--- src/rtl/ppm_pkg.sv ---
// Shared types and helpers for the code-to-PPM pulse generator.
package ppm_pkg;

  localparam int unsigned CODE_W = 16;

  typedef logic [CODE_W-1:0] code_t;

  typedef enum logic {
    IDLE,
    RUN
  } state_t;

  // Keeps every pulse at least one cycle shorter than the frame.
  function automatic code_t clamp_code(input code_t code, input code_t period);
    code_t lim;
    lim = period - code_t'(2);
    return (code > lim) ? lim : code;
  endfunction

endpackage

--- src/rtl/ppm_chan.sv ---
// One PPM channel: double-buffered code with write-side clamp and load forwarding.
module ppm_chan
  import ppm_pkg::*;
#(
  parameter logic [15:0] PERIOD    = 16'd60000,
  parameter logic [15:0] INIT_CODE = 16'd2999
) (
  input  logic        CLK,
  input  logic        RST_N,
  input  logic        we,
  input  logic [15:0] code,
  input  logic        load,
  input  logic [15:0] frame_cnt,
  input  logic        run,
  output logic        pulse
);

  code_t pending;
  code_t shadow;
  code_t code_c;

  assign code_c = clamp_code(code, PERIOD);

  always_ff @(posedge CLK or negedge RST_N) begin
    if (!RST_N) begin
      pending <= INIT_CODE;
      shadow  <= INIT_CODE;
      pulse   <= 1'b0;
    end else begin
      if (we) begin
        pending <= code_c;
      end
      // A write coinciding with a frame-boundary load bypasses pending.
      if (load) begin
        shadow <= we ? code_c : pending;
      end
      pulse <= run && (frame_cnt <= shadow);
    end
  end

endmodule

--- src/rtl/code_to_ppm.sv ---
// Multi-channel PPM pulse generator: shared frame timebase, per-channel pulse width CODE+1.
module code_to_ppm
  import ppm_pkg::*;
#(
  parameter int unsigned NCH       = 4,
  parameter logic [15:0] PERIOD    = 16'd60000,
  parameter logic [15:0] INIT_CODE = 16'd2999
) (
  input  logic              CLK,
  input  logic              RST_N,
  input  logic              EN,
  input  logic [16*NCH-1:0] CODE,
  input  logic [NCH-1:0]    CODE_WE,
  output logic [NCH-1:0]    PPM,
  output logic              FRAME_SYNC,
  output logic              ACTIVE
);

  state_t state;
  state_t state_nx;
  code_t  frame_cnt;
  code_t  cnt_nx;
  logic   run;
  logic   wrap;
  logic   load;

  assign run  = (state == RUN);
  assign wrap = run && (frame_cnt == PERIOD - 16'd1);

  always_comb begin
    state_nx = state;
    cnt_nx   = frame_cnt;
    load     = 1'b0;
    unique case (state)
      IDLE: begin
        cnt_nx = '0;
        if (EN) begin
          state_nx = RUN;
          load     = 1'b1;
        end
      end
      RUN: begin
        if (wrap) begin
          cnt_nx = '0;
          load   = 1'b1;
          if (!EN) begin
            state_nx = IDLE;
          end
        end else begin
          cnt_nx = frame_cnt + 16'd1;
        end
      end
      default: begin
        state_nx = IDLE;
        cnt_nx   = '0;
      end
    endcase
  end

  always_ff @(posedge CLK or negedge RST_N) begin
    if (!RST_N) begin
      state      <= IDLE;
      frame_cnt  <= '0;
      FRAME_SYNC <= 1'b0;
      ACTIVE     <= 1'b0;
    end else begin
      state      <= state_nx;
      frame_cnt  <= cnt_nx;
      FRAME_SYNC <= run && (frame_cnt == '0);
      ACTIVE     <= run;
    end
  end

  for (genvar i = 0; i < NCH; i++) begin : g_chan
    ppm_chan #(
      .PERIOD   (PERIOD),
      .INIT_CODE(INIT_CODE)
    ) u_chan (
      .CLK      (CLK),
      .RST_N    (RST_N),
      .we       (CODE_WE[i]),
      .code     (CODE[16*i +: 16]),
      .load     (load),
      .frame_cnt(frame_cnt),
      .run      (run),
      .pulse    (PPM[i])
    );
  end

endmodule
--- config.mk ---
export PLATFORM = asap7
export DESIGN_NAME = code_to_ppm
export DESIGN_NICKNAME = d
export VERILOG_FILES = /design/src/rtl/ppm_pkg.sv /design/src/rtl/ppm_chan.sv /design/src/rtl/code_to_ppm.sv
export SDC_FILE = /design/constraint.sdc
export NUM_CORES = 1
export LEC_CHECK = 0
export BUFFER_PORTS_ARGS = -buffer_cell BUFx2_ASAP7_75t_R
export CAP_MARGIN = 20
export CORE_ASPECT_RATIO = 1.25
export CORE_MARGIN = 1
export CORE_UTILIZATION = 56
export CORNER = BC
export CTS_BUF_LIST = BUFx8_ASAP7_75t_R
export DETAILED_ROUTE_END_ITERATION = 8
export GPL_TIMING_DRIVEN = 0
export PLACE_DENSITY = 0.84
export SYNTH_ARGS = -nofsm -noshare
export SYNTH_HDL_FRONTEND = slang
export SYNTH_SLANG_ARGS = --single-unit
export TNS_END_PERCENT = 1
--- constraint.sdc ---
# times in ps, capacitances in fF
create_clock -name CLK -period 235 [get_ports CLK]
set_input_delay 35.25 -clock CLK [delete_from_list [all_inputs] [get_ports CLK]]
set_output_delay 35.25 -clock CLK [all_outputs]
set_load 3 [all_outputs]
==> implementation parameters, run 1 <==
Parameter                              Value

Global routing
  Remaining global-route overflow ... 0
  Wire length of the first global-routing pass ... a little over 4000 um
  Vias in the first global route ... ~8300
  Largest net degree at the start of global routing ... 57
  Global router's overall resource usage ... between 10% and 20%

Status
  Status ... finished with violations
  Violated checks ... setup timing

Clocking
  Sink count of the clock tree ... around 150
  Max clock buf depth ... 2
  Maximum level of the CTS H-tree ... 4
  Clock transition at path regs ... about 15 ps
  Latest clock arrival within the worst-skew pair ... between 40 and 50 ps
  TritonCTS clock tree ... done
  Clock tree root driver cell ... BUFx8
  Total clock buffers created by CTS ... 17

STA
  Final setup slack of the worst path ... -15.7 ps
  Clock period minus final worst setup slack ... between 200 and 300 ps
  Fin. max-slew vios ... 0
  Number of failing setup endpoints in the final timing report ... between 60 and 70
  Number of hold violations in the final report ... 0
  Share of the clock period used by the worst path after layout ... 107%
  Worst-case clock skew ... around 4.7 ps
  Worst slew margin relative to its limit ... between 30% and 40%
  Transition time of the tightest slew-check pin ... between 150 and 200 ps
  Setup repair after global routing missed its margin ... true
  Fmax ... between 3000 and 4000 MHz

Setup path
  CP required ... 267 ps
  Critical path type ... reg2reg
  Crit path buffers/inverters ... 2
  Critical Path Max Stage Delay ... slightly below 50 ps
  Library cell contributing the largest single delay on the critical path ... DFFASRHQNx1
  Cell count along the critical path ... 8
  Count of cells along the worst register-to-register path ... 8
  Startpoint of the worst register-to-register path ... frame_cnt[0]
  Crit Path Max Fanout ... 8
  Most frequent cell on the critical path ... AO21x1
  Crit path capture type ... flop
  CP endpoint ... g_chan[2].u_chan.shadow[4]
  Crit. Startpoint ... frame_cnt[0]
  Cell-by-cell trace of the critical path ... OR5x1 -> OR2x2 -> OA31x2 -> AO21x1 -> BUFx6f -> BUFx12f -> AO21x1 -> OAI22x1
  Endpoint of the worst register-to-register path ... g_chan[2].u_chan.shadow[4]
  Type of element launching the critical path ... flop
  Critical Path AT ... 283 ps
  R2R setup slack ... -16 ps
  Cell type group with the largest total delay on the critical path ... compound AO/OA/AOI/OAI gates

Detailed routing
  M4 layer wire length in the routed design ... between 200 and 250 um
  Routed wire length ... 2600 um
  Detailed-routed wire length on M3 ... ~1400 um
  Post-detailed-route count of antenna-violating nets ... 0
  Initial drt markers ... roughly 280
  Wirelength per Cell ... between 2 and 2.5 um
  Total number of vias ... ~9000
  Highest routed layer ... M5
  Via density per instance ... between 7 and 8
  Number of detailed-route iterations in the first pass ... 4
  Post-route DRC ... 0
  Wl on M2 ... 865 um

Die
  Initial core utilization ... between 50% and 60%
  Die H ... around 19 um
  Die outline width ... 15.6 um
  Area of the core ... ~230 sq um
  Number of placement rows ... 62
  Floorplan die area ... roughly 300 sq um
  I/O pin count ... 77

Flow run
  Reported max-cap violation count ... 0

Logic synthesis
  Most frequent cell after synthesis ... DFFASRHQNx1
  Sequential element share of the synthesized area ... about 44%
  Yosys top cell area share ... approximately 44%
  Yosys warning count ... 1
  Number of synthesized register bits ... approximately 150
  Synthesized area per cell ... roughly 0.15 sq um
  Ys async rst share ... 100%
  Commonest cells post-synth ... 151 x DFFASRHQNx1, 81 x INVx1, 64 x AO21x1
  Syn Std Cell Area ... 129 sq um
  Synth area leader ... DFFASRHQNx1
  Number of distinct standard cells referenced by the synthesized netlist ... 40
  Leading cell types by total area after synthesis ... DFFASRHQNx1 44%, XNOR2x2 6.8%, AO21x1 4.3%
  Cells after Synth ... 838
  Main flop type after synthesis ... DFFASRHQNx1

Place
  Port Buffer Count ... a little over 70
  Routability congestion estimate from global placement ... 0.600
  Detailed Place HPWL ... between 1500 and 2000 um
  Placement-stage worst setup slack ... -32.0 ps

Pwr
  IR Drop Worst-Case VDD ... 7.69 mV
  Power consumption ... about 0.0029 W
  Power Density ... between 15000 and 20000 mW/mm^2
  Leakage power ... roughly 81 nW

Finish
  Nets ... 1173
  Number of diodes ... 0
  Synthesis-to-layout area growth ... 18.3%
  Number of filler instances in the final layout ... about 1100
  Share of cells above drive strength 1 ... between 30% and 40%

Min path
  Type of the worst min-delay path ... in2reg
[repair_timing]
item	4_1_cts	5_1_grt
endpoints found under the hold margin	2	9
gates cloned	1	3
endpoints found under the setup margin	66	66
hold buffers	2	9
pin swaps	3	2
resized for setup	11	7
setup buffers	6	2
[metrics by stage]
step | cells | utilization [%] | area, sq um | setup TNS [ps] | hold slack, ps
2_1_floorplan | 988 | - | 136 | -190 | 9.46
3_3_place_gp | 1184 | 64.1 | 145 | -10445 | 35.6
3_5_place_dp | 1186 | 64.4 | 145 | -1451 | 35.5
4_1_cts | 1227 | 67.0 | 151 | -795 | 0.0282
5_1_grt | 1239 | 67.4 | 152 | -955 | 0.0244
6_report | 1239 | 67.4 | 152 | -648 | 1.73
[power breakdown]
| part | switching (W) | total [W] | internal [W] |
|---|---|---|---|
| combinational | 0.000439 | 0.000962 | 0.000523 |
| sequential | 0.000128 | 0.00111 | 0.000982 |
| clock | 0.000393 | 0.000810 | 0.000417 |
| total | 0.000960 | 0.00288 | 0.00192 |
[cells by family (layout without fill, tap and decap cells)]
family                   after synthesis  count (layout)  share of synthesized area, %
XOR/XNOR                              57              57                          7.10
buffers and inverters                138             265                          6.44
AO/OA/AOI/OAI                        271             271                          25.9
AND/OR/NAND/NOR                      211             211                          15.2
other                                  1             151                        0.0339
adder cells (fa/ha/maj)                9               9                         0.917
flip-flops                           151             151                          44.4
[layout make-up]
class / count / area [sq um] / area share, %
Multi-Input combinational cell: 548 / 63.4 / 41.6
Sequential cell: 151 / 57.2 / 37.6
Timing Repair Buffer: 97 / 7.98 / 5.23
Tie cell: 151 / 6.60 / 4.33
Buffer: 55 / 5.44 / 3.57
Tap cell: 124 / 3.62 / 2.37
Inverter: 81 / 3.54 / 2.33
Clock buffer: 20 / 3.50 / 2.30
Clock inverter: 12 / 1.11 / 0.727
[state kept, by name, indices dropped and copies added, names as in the netlist]
name and flops:
ACTIVE 1, FRAME_SYNC 1, frame_cnt 16, g_chan.u_chan.pending 64, g_chan.u_chan.pulse 4, g_chan.u_chan.shadow 64, run 1
[layer usage]
layer	vias up	GRT usage [%]
M1	3310	-
M2	5017	23.2
M3	608	23.8
M4	69	2.44
M5	0	3.20
M6	0	0
M7	-	0
[how the worst min path moves through the flow]
| stage | from | endpoint | slack [ps] | depth (start not counted) |
|---|---|---|---|---|
| floorplan | RST_N | g_chan[0].u_chan.pending[0] | 9 | 0 |
| global placement | g_chan[1].u_chan.pending[0] | g_chan[1].u_chan.pending[0] | 36 | 1 |
| detailed placement | g_chan[1].u_chan.pending[0] | g_chan[1].u_chan.pending[0] | 36 | 1 |
| CTS | CODE[62] | g_chan[3].u_chan.pending[14] | 0.03 | 2 |
| global route | CODE[29] | g_chan[1].u_chan.pending[13] | 0.02 | 2 |
| finish | CODE[31] | g_chan[1].u_chan.pending[15] | 2 | 2 |
[placed cells by master (no fill, tap or decap), types with 3 or more instances in the layout]
master,instances
AND2x2,36
AND3x1,18
AND4x1,23
AND5x1,8
AO21x1,64
AO221x1,11
AO22x1,18
AO31x2,3
AOI211x1,13
AOI21x1,15
AOI221x1,7
AOI22x1,19
BUFx12f,5
BUFx2,124
BUFx3,9
BUFx6f,9
BUFx8,20
DFFASRHQNx1,151
INVx1,81
INVx4,3
INVx5,7
MAJx2,9
NAND2x1,53
NAND3x1,3
NOR2x1,37
OA211x2,17
OA21x2,51
OA31x2,7
OAI21x1,24
OAI22x1,14
OR2x2,8
OR3x1,15
OR5x1,6
TIEHIx1,151
XNOR2x2,55
Note: power is estimated with default switching activity, not from simulation.
==> inputs of run 2 (changes only) <==
CORE_UTILIZATION = 60   (was 56)
PLACE_DENSITY = 0.85   (was 0.84)
clock period = 280 ps   (was 235 ps; I/O delays follow)
==> run 2 against run 1 <==
The run now ends clean. Non-clock buffer count shrank 21. Sequential power fell by 16%. Setup slack improved by 21 ps. Core utilization grew 3.0 points. Clock skew shrank 0.97 ps. Combinational power shrank 17%. Via count decreased by 1.4%. Sequential cell count stayed put. Die area is 5.9% lower.
==> implementation parameters, run 2 (synthesis gave the netlist of run 1 again) <==
Parameter                              Value

Detailed routing
  Number of detailed-route iterations in the first pass ... 4
  Routed wire length ... 2510 um
  Post-route DRC ... 0
  Initial drt markers ... 200
  Wl on M2 ... between 800 and 900 um
  Total number of vias ... 8879
  Via density per instance ... between 7 and 8
  Detailed-routed wire length on M3 ... ~1300 um
  M4 layer wire length in the routed design ... ~270 um
  Wirelength per Cell ... around 2.1 um
  Post-detailed-route count of antenna-violating nets ... 0

STA
  Worst slew margin relative to its limit ... 53.7%
  Fin. max-slew vios ... 0
  Worst-case clock skew ... roughly 3.7 ps
  Number of hold violations in the final report ... 0
  Setup repair after global routing missed its margin ... false
  Transition time of the tightest slew-check pin ... 148 ps
  Share of the clock period used by the worst path after layout ... 98.1%
  Clock period minus final worst setup slack ... between 200 and 300 ps
  Final setup slack of the worst path ... 5.39 ps
  Number of failing setup endpoints in the final timing report ... 0
  Fmax ... between 3000 and 4000 MHz

Clocking
  Post-CTS setup repair buffer count ... 0
  Max clock buf depth ... 2
  Clock transition at path regs ... roughly 13 ps
  Maximum level of the CTS H-tree ... 4
  Total of cells resized after clock tree synthesis ... 0
  Clock tree root driver cell ... BUFx8
  Hold buffers post-CTS ... 0
  Total clock buffers created by CTS ... 17
  Sink count of the clock tree ... 151
  Latest clock arrival within the worst-skew pair ... around 49 ps
  TritonCTS clock tree ... done

Setup path
  Cell type group with the largest total delay on the critical path ... simple AND/OR/NAND/NOR gates
  Cell-by-cell trace of the critical path ... BUFx6f -> OR5x1 -> OR2x2 -> OA31x2 -> AO21x1 -> BUFx6f -> BUFx3 -> NAND2x1 -> OA21x2
  CP required ... between 300 and 400 ps
  Crit path buffers/inverters ... 3
  Critical Path AT ... 309 ps
  Crit Path Max Fanout ... 10
  Critical Path Max Stage Delay ... 46 ps
  Type of element launching the critical path ... flop
  Library cell contributing the largest single delay on the critical path ... OR5x1
  Crit path capture type ... flop
  Most frequent cell on the critical path ... BUFx6f
  Critical path type ... reg2reg

Flow run
  Reported max-cap violation count ... 0

Status
  Status ... finished clean

Pwr
  Power Density ... ~16000 mW/mm^2
  Power consumption ... approximately 0.0024 W
  Leakage power ... ~75 nW
  IR Drop Worst-Case VDD ... roughly 5.2 mV

Finish
  Area of the multi-input gates ... 63.3 sq um
  Commonest cells after routing, fill and taps aside ... 151 x DFFASRHQNx1, 151 x TIEHIx1, 116 x BUFx2
  Register area ... about 57 sq um
  Number of filler instances in the final layout ... approximately 1100
  Synthesis-to-layout area growth ... 15.7%
  Share of cells above drive strength 1 ... about a third
  Biggest regs ... g_chan.u_chan.pending: 64 flops, g_chan.u_chan.shadow: 64 flops, frame_cnt: 16 flops
  Nets ... about 1200
  Number of diodes ... 0

Place
  Placement-stage worst setup slack ... 10.1 ps
  Port Buffer Count ... 72
  Routability congestion estimate from global placement ... 0.609
  Detailed Place HPWL ... 1950 um

Die
  Die outline width ... 15.1 um
  Initial core utilization ... 60.9%
  Number of placement rows ... 60
  Die H ... 18.4 um
  Area of the core ... around 210 sq um
  Floorplan die area ... about 280 sq um
  I/O pin count ... 77

Global routing
  Global router's overall resource usage ... between 10 and 15%
  Largest net degree at the start of global routing ... 66
  Vias in the first global route ... 8098
  Wire length of the first global-routing pass ... between 3000 and 4000 um
  Remaining global-route overflow ... 0

Min path
  Type of the worst min-delay path ... in2async
-- run 2: power by group --
group	leakage [nW]	switching [W]	internal [W]
Clock	3.44	0.000313	0.000313
Combinational	54.1	0.000369	0.000431
Sequential	18.0	0.000105	0.000825
Total	75.5	0.000787	0.00157
-- run 2: layout make-up --
type | count | share of cell area, %
repair buffers | 74 | 3.97
multi-input cells | 548 | 42.5
tie cells | 151 | 4.43
clock buffers | 18 | 2.11
clock inverters | 14 | 0.695
plain buffers | 57 | 3.20
well taps | 120 | 2.35
inverters | 81 | 2.38
flip-flops and latches | 151 | 38.4
-- run 2: worst paths after layout --
path                                              from                           end  slack [ps]  depth (start not counted)
max reg2reg                               frame_cnt[2]   g_chan[2].u_chan.shadow[12]           5                          9
min reg2reg                g_chan[1].u_chan.pending[0]   g_chan[1].u_chan.pending[0]          37                          1
min                                              RST_N  g_chan[0].u_chan.pending[10]           2                          1
max in group asynchronous                        RST_N   g_chan[2].u_chan.pending[8]         150                          2
min in group CLK                              CODE[61]  g_chan[3].u_chan.pending[13]           7                          2
max                                       frame_cnt[2]   g_chan[2].u_chan.shadow[12]           5                          9
-- run 2: metal layers --
| layer | global-route usage, % | share of wire [%] |
|---|---|---|
| M4 | 3.02 | 11 |
| M7 | 0 | 0 |
| M2 | 24.2 | 33 |
| M3 | 24.2 | 54 |
| M5 | 3.17 | 3.3 |
| M6 | 0 | 0 |
-- run 2: metrics by stage --
stage	std cells	area [sq um]	setup TNS (ps)	util, %	hold slack (ps)
after floorplan	988	135	0	-	16.2
after global placement	1180	144	-4523	68.1	35.3
after detailed placement	1182	145	0	68.4	36.7
after CTS	1214	149	0	70.4	3.03
after global routing	1214	149	0	70.4	1.36
final	1214	149	0	70.4	1.81
==> inputs of run 3 (changes only) <==
REMOVE_ABC_BUFFERS = 1   (was default)
==> run 3 against run 2 <==
First-iteration DRC count grew 37%. Clock power grew 0.6%. Core utilization shrank 0.88 points. Cell count shrank 2.8%. Via count shrank 2.6%. Combinational power shrank 4.6%. Critical path depth shrank 2. Design area shrank 1.3%. Maximum frequency grew 3.4%. Non-clock buffer count shrank 34. Critical endpoint is now g_chan[2].u_chan.shadow[2]. Largest power group unchanged.
==> implementation parameters, run 3 (synthesis gave the netlist of run 1 again) <==
Parameter                              Value

Status
  Status ... finished clean

Setup path
  Startpoint of the worst register-to-register path ... frame_cnt[0]
  Type of element launching the critical path ... flop
  Crit. Startpoint ... frame_cnt[0]
  Crit Path Max Fanout ... 39
  Critical Path Max Stage Delay ... roughly 48 ps
  CP required ... 313 ps
  Library cell contributing the largest single delay on the critical path ... OR5x1
  Critical path type ... reg2reg
  Crit path capture type ... flop
  Crit path buffers/inverters ... 1
  Cell type group with the largest total delay on the critical path ... compound AO/OA/AOI/OAI gates
  Critical Path AT ... just under 300 ps
  Cell-by-cell trace of the critical path ... OR5x1 -> OR2x2 -> OA31x2 -> AO21x2 -> BUFx16f -> AO21x1 -> OAI22x1

Clocking
  TritonCTS clock tree ... done
  Sink count of the clock tree ... approximately 150
  Clock tree root driver cell ... BUFx8
  Total clock buffers created by CTS ... 17
  Maximum level of the CTS H-tree ... 4
  Max clock buf depth ... 2
  Latest clock arrival within the worst-skew pair ... about 49 ps
  Clock transition at path regs ... 13 ps

Detailed routing
  Total number of vias ... approximately 8700
  Wirelength per Cell ... about 2.1 um
  Initial drt markers ... around 270
  Via density per instance ... about 7.3
  Number of detailed-route iterations in the first pass ... 4
  Post-route DRC ... 0
  Routed wire length ... approximately 2500 um
  Post-detailed-route count of antenna-violating nets ... 0

STA
  Final setup slack of the worst path ... approximately 15 ps
  Worst slew margin relative to its limit ... between 40% and 50%
  Fin. max-slew vios ... 0
  Number of failing setup endpoints in the final timing report ... 0
  Clock period minus final worst setup slack ... between 200 and 300 ps
  Transition time of the tightest slew-check pin ... between 150 and 200 ps
  Fmax ... 3770 MHz
  Setup repair after global routing missed its margin ... false
  Share of the clock period used by the worst path after layout ... a little over nine tenths
  Number of hold violations in the final report ... 0
  Worst-case clock skew ... about 3.9 ps

Flow run
  Reported max-cap violation count ... 0

Pwr
  Logic gate share of total power ... 32.5%
  Clock network fraction of total power ... between 20% and 30%
  Cell-internal power ... about 0.0016 W
  Net Switching ... between 0.0007 and 0.0008 W
  Power Density ... about 16000 mW/mm^2
  IR Drop Worst-Case VDD ... 5.22 mV
  Power consumption ... roughly 0.0023 W
  Sequential group share of total power ... between 40% and 50%
  Leakage power ... approximately 74 nW
  Sw Ratio ... 33.4%

Min path
  Start point of the worst min-delay path ... CODE[62]
  Type of the worst min-delay path ... in2reg

Place
  Cell Area, Placed ... approximately 140 sq um
  Placement-stage worst setup slack ... -56.0 ps
  Routability congestion estimate from global placement ... 0.579
  Dpl cells ... 1134
  Detailed Place HPWL ... between 1500 and 2000 um
  Port Buffer Count ... 76

Global routing
  Remaining global-route overflow ... 0
  Global router's overall resource usage ... ~11%
  Wire length of the first global-routing pass ... between 4000 and 5000 um
  Largest net degree at the start of global routing ... 56
  Vias in the first global route ... slightly above 8000

Finish
  Number of diodes ... 0
  Final cell utilization of the core ... between 60% and 70%
  Nets ... 1118
  Commonest cells after routing, fill and taps aside ... 151 x DFFASRHQNx1, 151 x TIEHIx1, 84 x INVx1
  Non-Filler Instances ... approximately 1200
  Final cell area excluding filler cells ... 147 sq um
  Biggest regs ... g_chan.u_chan.pending: 64 flops, g_chan.u_chan.shadow: 64 flops, frame_cnt: 16 flops
  Synthesis-to-layout area growth ... 14.2%
  Share of cells above drive strength 1 ... 30.5%

Die
  Floorplan die area ... approximately 280 sq um
  Initial core utilization ... between 60% and 70%
  Number of placement rows ... 60
  Die outline width ... ~15 um
  Die H ... 18.4 um
  I/O pin count ... 77
  Area of the core ... about 210 sq um
[run 3: layout make-up]
type / count / area [sq um]
Fill cell: 1102 / 64.5
Multi-Input combinational cell: 548 / 63.3
Sequential cell: 151 / 57.2
Timing Repair Buffer: 97 / 8.81
Tie cell: 151 / 6.60
Inverter: 81 / 3.56
Tap cell: 120 / 3.50
Clock buffer: 18 / 3.15
Clock inverter: 14 / 1.02
[run 3: timing repair]
item / 4_1_cts / 5_1_grt
gates resized for setup: 1 / 0
endpoints found under the setup margin: 61 / 0
hold endpoints to repair: 0 / 0
setup buffers: 14 / 0
hold buffers: 0 / 0
[run 3: final timing paths]
path / endpoint / slack, ps / cells after the start
setup / recovery: g_chan[2].u_chan.shadow[2] / 15 / 7
min in group asynchronous: g_chan[0].u_chan.pending[13] / 10 / 1
hold reg to reg: g_chan[1].u_chan.pending[0] / 37 / 1
setup reg to reg: g_chan[2].u_chan.shadow[2] / 15 / 7
hold / removal: g_chan[3].u_chan.pending[14] / 8 / 2
max in group asynchronous: g_chan[2].u_chan.shadow[0] / 138 / 2
[run 3: worst reg2reg max path, stage by stage, from the launching register on]
cell and delay, ps:
DFFASRHQNx1 44, OR5x1 48, OR2x2 25, OA31x2 28, AO21x2 32, BUFx16f 23
AO21x1 40, OAI22x1 11
[run 3: power by group through the flow]
stage | Clock, W | Combinational, W | Sequential [W]
2_1_floorplan | 0 | 0.000588 | 0.000978
3_3_place_gp | 0 | 0.000678 | 0.00101
3_5_place_dp | 0 | 0.000692 | 0.00101
4_1_cts | 0.000634 | 0.000756 | 0.000953
5_1_grt | 0.000659 | 0.000793 | 0.000960
6_report | 0.000630 | 0.000763 | 0.000954
[run 3: stage by stage]
step	TNS (ps)	hold WS, ps
2_1_floorplan	-8169	16.2
3_3_place_gp	-16509	36.0
3_5_place_dp	-1692	36.4
4_1_cts	0	5.78
5_1_grt	0	5.77
6_report	0	8.08
[run 3: per-layer routing]
| layer | track usage, % | vias up | routed length, um | part of all wire (%) |
|---|---|---|---|---|
| M1 | - | 3200 | - | - |
| M2 | 23.9 | 4791 | 778 | 31 |
| M3 | 24.4 | 584 | 1370 | 55 |
| M4 | 2.91 | 77 | 262 | 11 |
| M5 | 3.29 | 0 | 82 | 3.3 |
| M6 | 0 | 0 | 0 | 0 |
| M7 | 0 | - | 0 | 0 |
